**config.mk**
```make
export PLATFORM = ihp-sg13g2
export DESIGN_NAME = hazard_control_unit
export DESIGN_NICKNAME = d
export VERILOG_FILES = /design/src/rtl/hazard_control_unit_pkg.sv /design/src/rtl/hazard_control_unit_sat_counter.sv /design/src/rtl/hazard_control_unit.sv
export SDC_FILE = /design/constraint.sdc
export NUM_CORES = 1
export LEC_CHECK = 0
export ABC_AREA = 0
export BUFFER_PORTS_ARGS = -buffer_cell sg13g2_buf_2
export CORE_MARGIN = 24
export CORE_UTILIZATION = 57
export DETAILED_ROUTE_END_ITERATION = 7
export PLACE_DENSITY = 0.86
export SYNTH_ARGS = -nofsm -noshare
export SYNTH_HDL_FRONTEND = slang
export SYNTH_HIERARCHICAL = 1
export SYNTH_SLANG_ARGS = --single-unit
```
**constraint.sdc**
```tcl
create_clock -name clk -period 2.8 [get_ports clk]
set_clock_uncertainty 0.15 [all_clocks]
set_input_delay 0.56 -clock clk [delete_from_list [all_inputs] [get_ports clk]]
set_output_delay 0.56 -clock clk [all_outputs]
set_load 0.02 [all_outputs]
```
**src/rtl/hazard_control_unit_pkg.sv**
```systemverilog
// Shared pipeline definitions for the hazard control unit: FSM encoding,
// register-zero constant and the packed control-output bundle.
package hazard_control_unit_pkg;

    typedef enum logic {
        RUN   = 1'b0,
        STALL = 1'b1
    } state_t;

    localparam logic [4:0] REG_ZERO = 5'd0;

    // Bundle ordering, MSB first.
    typedef struct packed {
        logic pc_write;
        logic if_id_write;
        logic if_id_flush;
        logic id_ex_flush;
        logic ex_mem_flush;
        logic stall_active;
    } ctrl_t;

    localparam ctrl_t CTRL_RESET   = '{1'b0, 1'b0, 1'b0, 1'b0, 1'b0, 1'b0};
    localparam ctrl_t CTRL_DEFAULT = '{1'b1, 1'b1, 1'b0, 1'b0, 1'b0, 1'b0};
    localparam ctrl_t CTRL_STALL   = '{1'b0, 1'b0, 1'b0, 1'b1, 1'b0, 1'b1};
    localparam ctrl_t CTRL_BRANCH  = '{1'b1, 1'b1, 1'b1, 1'b1, 1'b1, 1'b0};
    localparam ctrl_t CTRL_JUMP    = '{1'b1, 1'b1, 1'b1, 1'b0, 1'b0, 1'b0};

    function automatic logic load_use_hazard(
        input logic       mem_read,
        input logic [4:0] ex_rt,
        input logic [4:0] id_rs,
        input logic [4:0] id_rt,
        input logic       uses_rt
    );
        return mem_read && (ex_rt != REG_ZERO) &&
               ((ex_rt == id_rs) || (uses_rt && (ex_rt == id_rt)));
    endfunction

endpackage

```
**src/rtl/hazard_control_unit_sat_counter.sv**
```systemverilog
// Saturating up-counter with synchronous active-high clear; holds at all-ones.
module sat_counter #(
    parameter int W = 16
) (
    input  logic         clk,
    input  logic         reset,
    input  logic         inc,
    output logic [W-1:0] value
);

    // NOTE: sequential state uses non-blocking assignment so every flop samples
    // pre-edge values regardless of process evaluation order.
    always_ff @(posedge clk) begin
        if (reset) begin
            value <= '0;
        end else if (inc && (value != '1)) begin
            value <= value + 1'b1;
        end
    end

endmodule

```
**src/rtl/hazard_control_unit.sv**
```systemverilog
// Load-use stall and branch/jump squash control for a 5-stage pipeline, with
// saturating stall and flush event counters.
module hazard_control_unit
    import hazard_control_unit_pkg::*;
#(
    parameter int LOAD_STALL_CYCLES = 1,
    parameter int CNT_W             = 16
) (
    input  logic             clk,
    input  logic             reset,
    input  logic [4:0]       id_rs,
    input  logic [4:0]       id_rt,
    input  logic             id_uses_rt,
    input  logic             id_jump,
    input  logic             ex_mem_read,
    input  logic [4:0]       ex_rt,
    input  logic             mem_branch_taken,
    output logic             pc_write,
    output logic             if_id_write,
    output logic             if_id_flush,
    output logic             id_ex_flush,
    output logic             ex_mem_flush,
    output logic             stall_active,
    output logic [CNT_W-1:0] stall_count,
    output logic [CNT_W-1:0] flush_count
);

    localparam logic [2:0] STALL_REM = 3'(LOAD_STALL_CYCLES - 1);

    state_t     state, next_state;
    logic [2:0] rem, next_rem;
    ctrl_t      ctrl;
    logic       hz;
    logic       flush_event;

    always_ff @(posedge clk) begin
        if (reset) begin
            state <= RUN;
            rem   <= 3'd0;
        end else begin
            state <= next_state;
            rem   <= next_rem;
        end
    end

    // NOTE: every always_comb output gets a default first so no path leaves a
    // signal unassigned, which would otherwise infer a latch.
    always_comb begin
        next_state  = state;
        next_rem    = rem;
        ctrl        = CTRL_DEFAULT;
        flush_event = 1'b0;
        hz          = load_use_hazard(ex_mem_read, ex_rt, id_rs, id_rt, id_uses_rt);

        if (reset) begin
            ctrl = CTRL_RESET;
        end else if (mem_branch_taken) begin
            // A taken branch aborts any pending stall.
            ctrl        = CTRL_BRANCH;
            flush_event = 1'b1;
            next_state  = RUN;
            next_rem    = 3'd0;
        end else if (state == STALL) begin
            ctrl = CTRL_STALL;
            if (rem == 3'd1) begin
                next_state = RUN;
                next_rem   = 3'd0;
            end else begin
                next_rem = rem - 3'd1;
            end
        end else if (hz) begin
            ctrl = CTRL_STALL;
            if (LOAD_STALL_CYCLES > 1) begin
                next_state = STALL;
                next_rem   = STALL_REM;
            end
        end else if (id_jump) begin
            ctrl        = CTRL_JUMP;
            flush_event = 1'b1;
        end
    end

    assign pc_write     = ctrl.pc_write;
    assign if_id_write  = ctrl.if_id_write;
    assign if_id_flush  = ctrl.if_id_flush;
    assign id_ex_flush  = ctrl.id_ex_flush;
    assign ex_mem_flush = ctrl.ex_mem_flush;
    assign stall_active = ctrl.stall_active;

    sat_counter #(.W(CNT_W)) u_stall_cnt (
        .clk   (clk),
        .reset (reset),
        .inc   (ctrl.stall_active),
        .value (stall_count)
    );

    sat_counter #(.W(CNT_W)) u_flush_cnt (
        .clk   (clk),
        .reset (reset),
        .inc   (flush_event),
        .value (flush_count)
    );

endmodule

```
---- Yosys cells after proc, flatten, opt, wreduce, memory -nomap -nowiden ----
Cells that the tools add are included.
operators by class
  add/subtract/negate cells ............... 3
  multiply operators ...................... 0
  div/mod/pow operators ................... 0
  order comparisons ....................... 0
  equality and inequality tests ........... 5
  shift operators ......................... 0
  muxes and demuxes ....................... 12
  bitwise logic cells ..................... 1
  reduce and logical (&&, ||, !) cells .... 9
operator list
  cell                     count
  $add A16 B1 Y16 const B  2
  $ne A16 B16 Y1 const B   2
  $mux W6                  4
  $eq A5 B5 Y1             2
  $mux W1                  6
  $logic_and A1 B1 Y1      5
  $reduce_bool A5 Y1       1
  $mux W4                  1
  $eq A3 B1 Y1 const B     1
  $mux W3                  1
  $reduce_or A3 Y1         1
  $sub A3 B1 Y3 const B    1
  $reduce_or A2 Y1         1
  $logic_or A1 B1 Y1       1
  $not A1 Y1               1
storage, ports and cells
  register bits after elaboration ......... 36
  bits in latches ......................... 0
  RAM bits ................................ 0
  ROM bits ................................ 0
  input bits .............................. 21
  output and inout bits ................... 38
  word-level logic and storage cells ...... 34
  memories kept ........................... 0

---- Logic depth before layout (Yosys ltp) ----
Gate-level depths: netlist (run 1).
  depth in word-level cells ............... 9
  depth in mapped cells ................... 9
  gate-level depth less buffers ........... 9

---- Modules after synthesis ----
The synthesis (run 1) kept the hierarchy.
by module, submodules not included
  module               instances  cells each  area an instance (um^2)  sequential area each (um^2)
  sat_counter          2          96          1571.3                   783.8
  hazard_control_unit  1          46          653.1                    196.0

---- Least setup slack after synthesis (run 1) ----
OpenSTA, ideal clock, no wires.
  path type ............................... input port to flip-flop
  from .................................... input port ex_rt[4]
  to ...................................... register u_flush_cnt.value[11]
  setup time .............................. 0.122 ns
  data arrival time ....................... 1.814 ns
  required time ........................... 2.528 ns
  setup slack ............................. 0.714 ns
  cell stages on the path ................. 8
  path buffers ............................ 0
  path through ............................ or4_1 > o21ai_1 > o21ai_1 > a21oi_1 > nand2_1 > nor3_2 > and2_1 > mux2_1
between the ends
  longest elaborated chain between the ends .. 9
RTL lines
  what                     line                                   RTL
  start, declared          hazard_control_unit.sv:16              input logic [4:0] ex_rt,
  $eq A5 B5 Y1             hazard_control_unit_pkg.sv:36          ((ex_rt == id_rs) || (uses_rt && (ex_rt == id_rt)));
  $logic_and A1 B1 Y1      hazard_control_unit_pkg.sv:36
  $logic_or A1 B1 Y1       hazard_control_unit_pkg.sv:36
  $logic_and A1 B1 Y1 (*)  hazard_control_unit_pkg.sv:35          return mem_read && (ex_rt != REG_ZERO) &&
  $mux W1 (*)              hazard_control_unit.sv:71              end else if (hz) begin
  $mux W1 (*)              hazard_control_unit.sv:63              end else if (state == STALL) begin
  $mux W1 (*)              hazard_control_unit.sv:57              end else if (mem_branch_taken) begin
  $mux W1 (*)              hazard_control_unit.sv:55              if (reset) begin
  $logic_and A1 B1 Y1 (*)  hazard_control_unit_sat_counter.sv:16  end else if (inc && (value != '1)) begin
  end signal, assigned     hazard_control_unit_sat_counter.sv:17  value <= value + 1'b1;
  end, declared            hazard_control_unit_sat_counter.sv:8   output logic [W-1:0] value
Mark *: on every way between the ends. The rest lies on a longest branch, timed or not.
A chain may end at the register's enable or synchronous reset.

---- Worst setup path after layout (run 1) ----
  from .................................... input port ex_rt[2]
  to ...................................... output port stall_active
between the ends
  longest elaborated chain between the ends .. 8
RTL lines
  what                     line                           RTL
  $eq A5 B5 Y1             hazard_control_unit_pkg.sv:36
  $logic_and A1 B1 Y1      hazard_control_unit_pkg.sv:36
  $logic_or A1 B1 Y1       hazard_control_unit_pkg.sv:36
  $logic_and A1 B1 Y1 (*)  hazard_control_unit_pkg.sv:35
  $mux W6 (*)              hazard_control_unit.sv:71
  $mux W6 (*)              hazard_control_unit.sv:63
  $mux W6 (*)              hazard_control_unit.sv:57
  $mux W6 (*)              hazard_control_unit.sv:55
  end, declared            hazard_control_unit.sv:23      output logic stall_active,
Marked as above.

==> results of run 1 <==
[power groups by stage]
stage / Sequential (W) / Combinational, W / Clock, W
floorplan: 0.000708 / 0.0000272 / 0
global placement: 0.000707 / 0.0000494 / 0
detailed placement: 0.000707 / 0.0000504 / 0
CTS: 0.000699 / 0.0000505 / 0.000242
global route: 0.000699 / 0.0000566 / 0.000262
finish: 0.000699 / 0.0000514 / 0.000232
[area by class of cell]
type	count	share of cell area
Clock inverter	4	0.00462
Timing Repair Buffer	61	0.116
Tie cell	36	0.0554
Clock buffer	9	0.0277
Inverter	15	0.0173
Multi-Input combinational cell	181	0.405
Sequential cell	36	0.374
[logic make-up (layout without fill, tap and decap cells)]
logic type | after synthesis | count (layout) | share of synthesized area
and+or+nand+nor | 108 | 108 | 0.292
muxes | 6 | 6 | 0.0287
buffers and inverters | 18 | 89 | 0.0272
AOI/OAI and AO/OA | 54 | 54 | 0.132
DFF | 36 | 36 | 0.465
xor gates and xnor gates | 13 | 13 | 0.0497
other | 3 | 36 | 0.00574
[layer usage]
layer / up-vias / wire [um] / part of all wire
Metal2: 818 / 4780 / 0.61
Metal1: 1042 / - / -
Metal5: - / 0 / 0
Metal3: 58 / 2730 / 0.35
Metal4: 0 / 271 / 0.035
[critical path, delay by kind of cell]
family          cells  cell delay [ns]
simple gates        2             0.34
compound gates      2             0.28
buf+inv             2             0.22
xor+xnor            1             0.11
[path summary, 6_finish.rpt]
check           start                    to  slack [ns]  cells past startpoint
max          ex_rt[2]          stall_active        0.59                      7
min             state                 state        0.16                      2
max reg2reg     state  u_flush_cnt/value[9]        1.28                      7
min reg2reg     state                 state        0.16                      2
[metrics by stage]
stage / hold slack, ns / setup WS [ns] / cell area (sq um) / total power [W]
4_1_cts: 0.161 / 0.590 / 4710 / 0.000991
2_1_floorplan: 0.122 / 0.714 / 4040 / 0.000735
3_3_place_gp: 0.143 / 0.546 / 4560 / 0.000756
3_5_place_dp: 0.149 / 0.532 / 4560 / 0.000758
5_1_grt: 0.185 / 0.506 / 4710 / 0.00102
6_report: 0.159 / 0.589 / 4710 / 0.000983
[cell usage after synthesis, types with 3 or more instances]
| master | number |
|---|---|
| a21o_1 | 3 |
| a21oi_1 | 27 |
| and2_1 | 12 |
| and3_1 | 4 |
| and4_1 | 6 |
| buf_1 | 3 |
| dfrbpq_1 | 36 |
| inv_1 | 15 |
| mux2_1 | 6 |
| nand2_1 | 9 |
| nand2b_1 | 3 |
| nand3_1 | 14 |
| nand4_1 | 10 |
| nor2_1 | 17 |
| nor2b_1 | 10 |
| nor3_1 | 4 |
| nor3_2 | 5 |
| nor4_1 | 4 |
| nor4_2 | 3 |
| o21ai_1 | 23 |
| tiehi | 3 |
| xnor2_1 | 3 |
| xor2_1 | 10 |
[registers in the layout, summed over array words and instances (netlist names)]
name	flops
u_flush_cnt/value	16
u_stall_cnt/value	16
rem	3
state	1
==> metrics, run 1 <==
run status finished, final reports clean; fraction of final layout cells sized beyond drive strength 1 0.231; setup bufs post-CTS 0; Area Growth Syn to Fin 24.2%; Max Slew Vio Count 0; vias after detailed routing 1918; grt Metal4 use 0; DP Wirelength 6.37 mm; worst-path cell with the longest stage delay and2_1; Yosys warnings 5; Tmin final 2.21 ns; Hold-fix buffers, CTS 0; Min-Delay Path Class reg -> reg; Seq pwr share 0.712; Post-Synthesis Cell Area 0.00380 sq mm; Core Region 0.00617 sq mm; CP most frequent cell buf_2; number of setup violations in the final report 0; cell count after placement 329; CTS tree done; CTS Sinks 36; grt peak-use layer Metal2; Pint 0.000839 W; largest net degree at the start of global routing 9; Die Span X 130 um; area of the multi-input gates 0.00191 sq mm; setup TNS after final layout 0 ns; Metal3 Resource Use GR 0.0795; tap cells 0; Seq/Total Area, Yosys 0.465; Arr. time, crit path 1.50 ns; Least-Margin Pin Slew ~0.28 ns; crit path capture type output pin; switch share 0.146; FF+latch count, synth 36; post-cts gate resize count 0; post-synth top area share 0.465; Max Fclk 0.452 GHz; Logic pwr share 0.052; drt drc 0; Final Hold Viols 0; row count 20; ant diodes 0; number of CTS-inserted buffers 9; leading cell type in the layout, fill and taps excluded buf_2; Metal2 GRT Util 0.182; First DRT Iteration DRCs ~110; Vert. Die Dim 130 um; Critical Path Fanout Max 6; top_reg_cell synth dfrbpq_1; register area 0.00176 sq mm; Synth area leader dfrbpq_1; Max rail drop VDD 0.00142 V; initial antenna violation count 0; Clk pwr share 0.236; Final Util 0.764; final WL 7.78 mm; Tcrit/Tclk final 0.790; pins over their fanout limit 0; RSZ-0062 raised after global routing false; Syn Area/Cell 15.9 sq um; I/O pin count 59; CP Data Required Time about 2.1 ns; Yosys cell types 28; post-route insts no fill 342; Final ANT Viol Nets 0; Layout fillers 301; type of element launching the critical path input port; clock latency on the worst-skew pair 0.22 ns; Static Leak 109 nW; Max-slew headroom 0.890; Sw Pwr 0.000143 W; die area 0.0168 sq mm; top cells by area, synth dfrbpq_1 46%, a21oi_1 6.5%, o21ai_1 5.5%; IO buf count 58; wire per inst 22.7 um; Clk pin slew, worst setup/hold paths 0.04 ns; Initial Utilization 0.615; gr ovfl total 0; # nets final 361; first-pass GRT wire length 12.0 mm; Synth Instances approximately 240; Setup CP Type in -> out; number of vias per cell ~5.6; router iterations before antenna repair 4; Max Cap Viol 0; Crit path largest cell delay roughly 0.20 ns; commonest cells after routing, fill and taps aside 58 x buf_2, 36 x dfrbpq_1, 36 x tiehi; root buffer cell buf_4; Power Density 208 mW/mm^2; H-tree depth 3; global-route usage over all layers 0.0622; CP cell instances buf_2, xor2_1, nor4_2, a22oi_1, o21ai_1, and2_1, buf_2; number of global-route vias before repair around 1900; CTS Buffer Depth 2; GPL Wtd Cong between 0.4 and 0.5
(Power assumes the default switching activity.)
==> run 2, diff against run 1 <==
--- a/config.mk
+++ b/config.mk
@@ -7,10 +7,11 @@
 export LEC_CHECK = 0
 export ABC_AREA = 0
 export BUFFER_PORTS_ARGS = -buffer_cell sg13g2_buf_2
+export CORE_ASPECT_RATIO = 1.75
 export CORE_MARGIN = 24
-export CORE_UTILIZATION = 57
+export CORE_UTILIZATION = 49
 export DETAILED_ROUTE_END_ITERATION = 7
-export PLACE_DENSITY = 0.86
+export PLACE_DENSITY = 0.78
 export SYNTH_ARGS = -nofsm -noshare
 export SYNTH_HDL_FRONTEND = slang
 export SYNTH_HIERARCHICAL = 1
==> constraint.sdc (replaced) <==
create_clock -name clk -period 1.9 [get_ports clk]
set_clock_uncertainty 0.15 [all_clocks]
set_input_delay 0.38 -clock clk [delete_from_list [all_inputs] [get_ports clk]]
set_output_delay 0.38 -clock clk [all_outputs]
set_load 0.02 [all_outputs]
==> metrics, run 2 (same netlist as run 1, synthesis figures left out) <==
vias after detailed routing 2016 (was 1918); Tcrit/Tclk final 0.952; grt peak-use layer Metal2 (unchanged); total power 0.00147 W (was 0.000983 W); Max-slew headroom 0.892 (was 0.890); final WL 8.06 mm (was 7.78 mm); ant diodes 0 (unchanged); Arr. time, crit path 1.28 ns (was 1.50 ns); I/O pin count 59 (unchanged); crit path capture type output pin (unchanged); Core Region 0.00751 sq mm (was 0.00617 sq mm); commonest cells after routing, fill and taps aside 61 x buf_2, 36 x dfrbpq_1, 36 x tiehi (was 58 x buf_2, 36 x dfrbpq_1, 36 x tiehi); Final Hold Viols 0 (unchanged); tap cells 0 (unchanged); number of global-route vias before repair 1958 (was 1856); Tmin final about 1.8 ns; number of vias per cell 5.63 (was 5.61); Area Growth Syn to Fin 27.5% (was 24.2%); run status finished, final reports clean (unchanged); Max Cap Viol 0 (unchanged); drt drc 0 (unchanged); IO buf count 58 (unchanged); Max rail drop VDD 0.00474 V (was 0.00142 V); fraction of final layout cells sized beyond drive strength 1 0.232 (was 0.231); Vert. Die Dim 164 um (was 130 um); root buffer cell buf_4 (unchanged); Least-Margin Pin Slew 0.270 ns (was 0.275 ns); Layout fillers 412 (was 301); Max Fclk about 0.55 GHz; router iterations before antenna repair 4 (unchanged); row count 30 (was 20); largest registers u_flush_cnt/value x16, u_stall_cnt/value x16, rem x3 (unchanged); wire per inst 22.5 um (was 22.7 um); DP Wirelength 6.53 mm (was 6.37 mm); RSZ-0062 raised after global routing false (unchanged); initial antenna violation count 0 (unchanged); Static Leak 185 nW (was 109 nW); Clk pin slew, worst setup/hold paths 0.04 ns (about the same); Final ANT Viol Nets 0 (unchanged); Setup CP Type in -> out (unchanged); type of element launching the critical path input port (unchanged); leading cell type in the layout, fill and taps excluded buf_2 (unchanged); cell count after placement 344 (was 329); pins over their fanout limit 0 (unchanged); die area 0.0188 sq mm (was 0.0168 sq mm); number of CTS-inserted buffers 9 (unchanged); number of setup violations in the final report 0 (unchanged); CP Data Required Time 1.37 ns (was 2.09 ns); grt Metal4 use 0 (unchanged); largest net degree at the start of global routing 9 (unchanged); # nets final 377 (was 361); CTS Buffer Depth 2 (unchanged); CTS Sinks 36 (unchanged); Min-Delay Path Class reg -> reg (unchanged); clock latency on the worst-skew pair 0.23 ns (was 0.22 ns); Metal3 Resource Use GR 0.0851 (was 0.0795); Critical Path Fanout Max 5 (was 6); Metal2 GRT Util 0.176 (was 0.182); First DRT Iteration DRCs 200 (was 113); global-route usage over all layers 0.0626 (was 0.0622); Power Density 304 mW/mm^2 (was 208 mW/mm^2); Die Span X 115 um (was 130 um); H-tree depth 3 (unchanged); first-pass GRT wire length 12.7 mm (was 12.0 mm); gr ovfl total 0 (unchanged); post-route insts no fill 358 (was 342); Initial Utilization 0.505 (was 0.615); Max Slew Vio Count 0 (unchanged); CTS tree done (unchanged); post-cts gate resize count 0 (unchanged); GPL Wtd Cong 0.609 (was 0.488)
## run 2: critical path: stages
cell and delay, ns:
buf_2 0.07, xor2_1 0.11, nor4_2 0.14, a22oi_1 0.09
o21ai_1 0.12, and2_1 0.15, buf_1 0.09, buf_2 0.10
## run 2: timing repair
item | in CTS | in global routing
hold buffers | 0 | 0
setup buffers | 0 | 1
setup endpoints to repair | 0 | 1
## run 2: final cells by class
class | count | area, sq um | share of cell area
clock inverter | 4 | 21.8 | 0.00450
multi-input combinational | 181 | 1910 | 0.395
inverter | 15 | 81.6 | 0.0169
tie | 36 | 261 | 0.0540
clock buffer | 9 | 131 | 0.0270
sequential | 36 | 1760 | 0.364
timing repair buffer | 77 | 670 | 0.138
## run 2: metal layers
layer   part of all wire  wire, um
Metal2              0.56      4520
Metal3              0.41      3290
Metal4             0.031       250
Metal5                 0         0
## run 2: final timing paths
kind | slack (ns) | endpoint | cells after the start | from
hold / removal | 0.15 | state | 1 | rem[0]
setup / recovery | 0.09 | stall_active | 8 | ex_rt[2]
setup reg to reg | 0.48 | u_flush_cnt/value[9] | 8 | state
hold reg to reg | 0.15 | state | 1 | rem[0]
## run 2: per-stage QoR
stage                      util  worst slack [ns]  setup TNS [ns]  hold slack, ns  instance area [sq um]
after floorplan               -           0.00994               0           0.122                   4040
after global placement    0.623           -0.0204         -0.0640           0.148                   4680
after detailed placement  0.623           -0.0694          -0.330           0.145                   4680
after CTS                 0.643            0.0512               0           0.156                   4830
after global routing      0.644            0.0182               0           0.188                   4840
final                     0.644            0.0916               0           0.151                   4840
## run 2: report_power, final
part	total, W	switching [W]	internal [W]
combinational	0.0000790	0.0000470	0.0000320
sequential	0.00103	0.00000324	0.00103
clock	0.000362	0.000183	0.000180
==> run 3, diff against run 2 <==
--- a/config.mk
+++ b/config.mk
@@ -9,9 +9,9 @@
 export BUFFER_PORTS_ARGS = -buffer_cell sg13g2_buf_2
 export CORE_ASPECT_RATIO = 1.75
 export CORE_MARGIN = 24
-export CORE_UTILIZATION = 49
+export CORE_UTILIZATION = 54
 export DETAILED_ROUTE_END_ITERATION = 7
-export PLACE_DENSITY = 0.78
+export PLACE_DENSITY = 0.82
 export SYNTH_ARGS = -nofsm -noshare
 export SYNTH_HDL_FRONTEND = slang
 export SYNTH_HIERARCHICAL = 1
==> constraint.sdc (replaced) <==
create_clock -name clk -period 1.98 [get_ports clk]
set_clock_uncertainty 0.15 [all_clocks]
set_input_delay 0.396 -clock clk [delete_from_list [all_inputs] [get_ports clk]]
set_output_delay 0.396 -clock clk [all_outputs]
set_load 0.02 [all_outputs]
==> metrics, run 3 (same netlist as run 1, synthesis figures left out) <==
Min-Delay Path Class reg -> reg (unchanged); Core Region 0.00671 sq mm (was 0.00751 sq mm); Worst Path Buf+Inv 4 (was 3); CTS tree done (unchanged); CP Data Required Time 1.43 ns (was 1.37 ns); cell count after placement 344 (unchanged); Layout fillers 343 (was 412); tap cells 0 (unchanged); row count 28 (was 30); Vert. Die Dim 159 um (was 164 um); post-route insts no fill 359 (was 358); gr ovfl total 0 (unchanged); largest registers u_flush_cnt/value x16, u_stall_cnt/value x16, rem x3 (unchanged); CP delay by family, top buffers and inverters (was simple AND/OR/NAND/NOR gates); CTS Sinks 36 (unchanged); pins over their fanout limit 0 (unchanged); Tmin final 1.87 ns; run status finished, final reports clean (unchanged); H-tree depth 3 (unchanged); area of the multi-input gates 0.00191 sq mm (about the same); CP cell instances buf_2, xor2_1, nor4_2, a22oi_1, o21ai_1, a21oi_1, buf_2, buf_1, buf_2 (was buf_2, xor2_1, nor4_2, a22oi_1, o21ai_1, and2_1, buf_1, buf_2); I/O pin count 59 (unchanged); Area Growth Syn to Fin 27.5% (unchanged); Clk pin slew, worst setup/hold paths 0.04 ns (about the same); First DRT Iteration DRCs 193 (was 200); Initial Utilization 0.566 (was 0.505); wire per inst 23.0 um (was 22.5 um); vias after detailed routing 2067 (was 2016); clock latency on the worst-skew pair 0.22 ns (was 0.23 ns); Max Fclk about 0.54 GHz; type of element launching the critical path input port (unchanged); Final Hold Viols 0 (unchanged); fraction of final layout cells sized beyond drive strength 1 0.226 (was 0.232); initial antenna violation count 0 (unchanged); design area 0.00484 sq mm (unchanged); setup TNS after final layout 0 ns (unchanged); leading cell type in the layout, fill and taps excluded buf_2 (unchanged); worst-path cell with the longest stage delay nor4_2 (was and2_1); largest net degree at the start of global routing 9 (unchanged); global-route usage over all layers 0.0669 (was 0.0626); final WL 8.25 mm (was 8.06 mm); Die Span X 111 um (was 115 um); first-pass GRT wire length 13.1 mm (was 12.7 mm); Power Density 290 mW/mm^2 (was 304 mW/mm^2); Arr. time, crit path 1.32 ns (was 1.28 ns); Max-slew headroom 0.886 (was 0.892); Max rail drop VDD 0.00337 V (was 0.00474 V); Static Leak 136 nW (was 185 nW); Max Slew Vio Count 0 (unchanged); number of setup violations in the final report 0 (unchanged); commonest cells after routing, fill and taps aside 59 x buf_2, 36 x dfrbpq_1, 36 x tiehi (was 61 x buf_2, 36 x dfrbpq_1, 36 x tiehi); number of vias per cell 5.76 (was 5.63); GPL Wtd Cong 0.530 (was 0.609); Tcrit/Tclk final 0.944; Crit path largest cell delay 0.14 ns (was 0.15 ns); # nets final 378 (was 377); router iterations before antenna repair 4 (unchanged); number of CTS-inserted buffers 9 (unchanged); ant diodes 0 (unchanged); WHS 0.164 ns (was 0.151 ns); Max Cap Viol 0 (unchanged); IO buf count 58 (unchanged); root buffer cell buf_4 (unchanged); drt drc 0 (unchanged); number of global-route vias before repair 1913 (was 1958); Setup CP Type in -> out (unchanged); CP most frequent cell buf_2 (unchanged); Hold-fix buffers, CTS 0 (unchanged); DP Wirelength 6.74 mm (was 6.53 mm); Least-Margin Pin Slew 0.287 ns (was 0.270 ns); Final ANT Viol Nets 0 (unchanged); CTS Buffer Depth 2 (unchanged); die area 0.0177 sq mm (was 0.0188 sq mm); register area 0.00176 sq mm (unchanged); placed inst area 0.00467 sq mm (was 0.00468 sq mm); Critical Path Fanout Max 4 (was 5); crit path capture type output pin (unchanged)
[run 3: report_power, final]
group          switching (W)  internal [W]   total, W
registers         0.00000309      0.000985   0.000988
logic              0.0000452     0.0000309  0.0000761
clock network       0.000169      0.000172   0.000342
total               0.000217       0.00119    0.00141
[run 3: what timing repair did]
action | 4_1_cts | 5_1_grt
setup buffers | 0 | 2
gates resized for setup | 0 | 1
endpoints found under the setup margin | 0 | 1
[run 3: layout make-up]
class                      instances  area share
clock buffer                       9      0.0270
clock inverter                     4     0.00450
inverter                          15      0.0169
multi-input combinational        181       0.394
sequential                        36       0.364
tie                               36      0.0540
timing repair buffer              78       0.139
[run 3: final timing paths]
kind / slack, ns / endpoint / cells after the start / start
worst max-delay path: 0.11 / if_id_flush / 9 / ex_rt[2]
worst min-delay path: 0.16 / state / 2 / state
worst max register to register: 0.55 / u_flush_cnt/value[6] / 8 / state
worst min register to register: 0.16 / state / 2 / state
[run 3: layer usage]
| metal | share of wire | global-route usage | vias up | wire length [um] |
|---|---|---|---|---|
| Metal5 | 0 | 0 | - | 0 |
| Metal4 | 0.027 | 0 | 0 | 226 |
| Metal3 | 0.38 | 0.0882 | 49 | 3170 |
| Metal2 | 0.59 | 0.191 | 937 | 4860 |
| Metal1 | - | - | 1081 | - |
[run 3: tightest hold or removal path, delay by kind of cell, from the launching register on]
kind	cells	cell delay [ns]
AND/OR/NAND/NOR	1	0.04
flip-flops	1	0.21
AO/OA/AOI/OAI	1	0.03
[run 3: per-stage QoR]
step | utilization | total power [W] | setup WS, ns
2_1_floorplan | - | 0.00104 | 0.0577
3_3_place_gp | 0.697 | 0.00107 | 0.0128
3_5_place_dp | 0.697 | 0.00108 | -0.0228
4_1_cts | 0.719 | 0.00141 | 0.0866
5_1_grt | 0.722 | 0.00145 | -0.00323
6_report | 0.722 | 0.00141 | 0.112
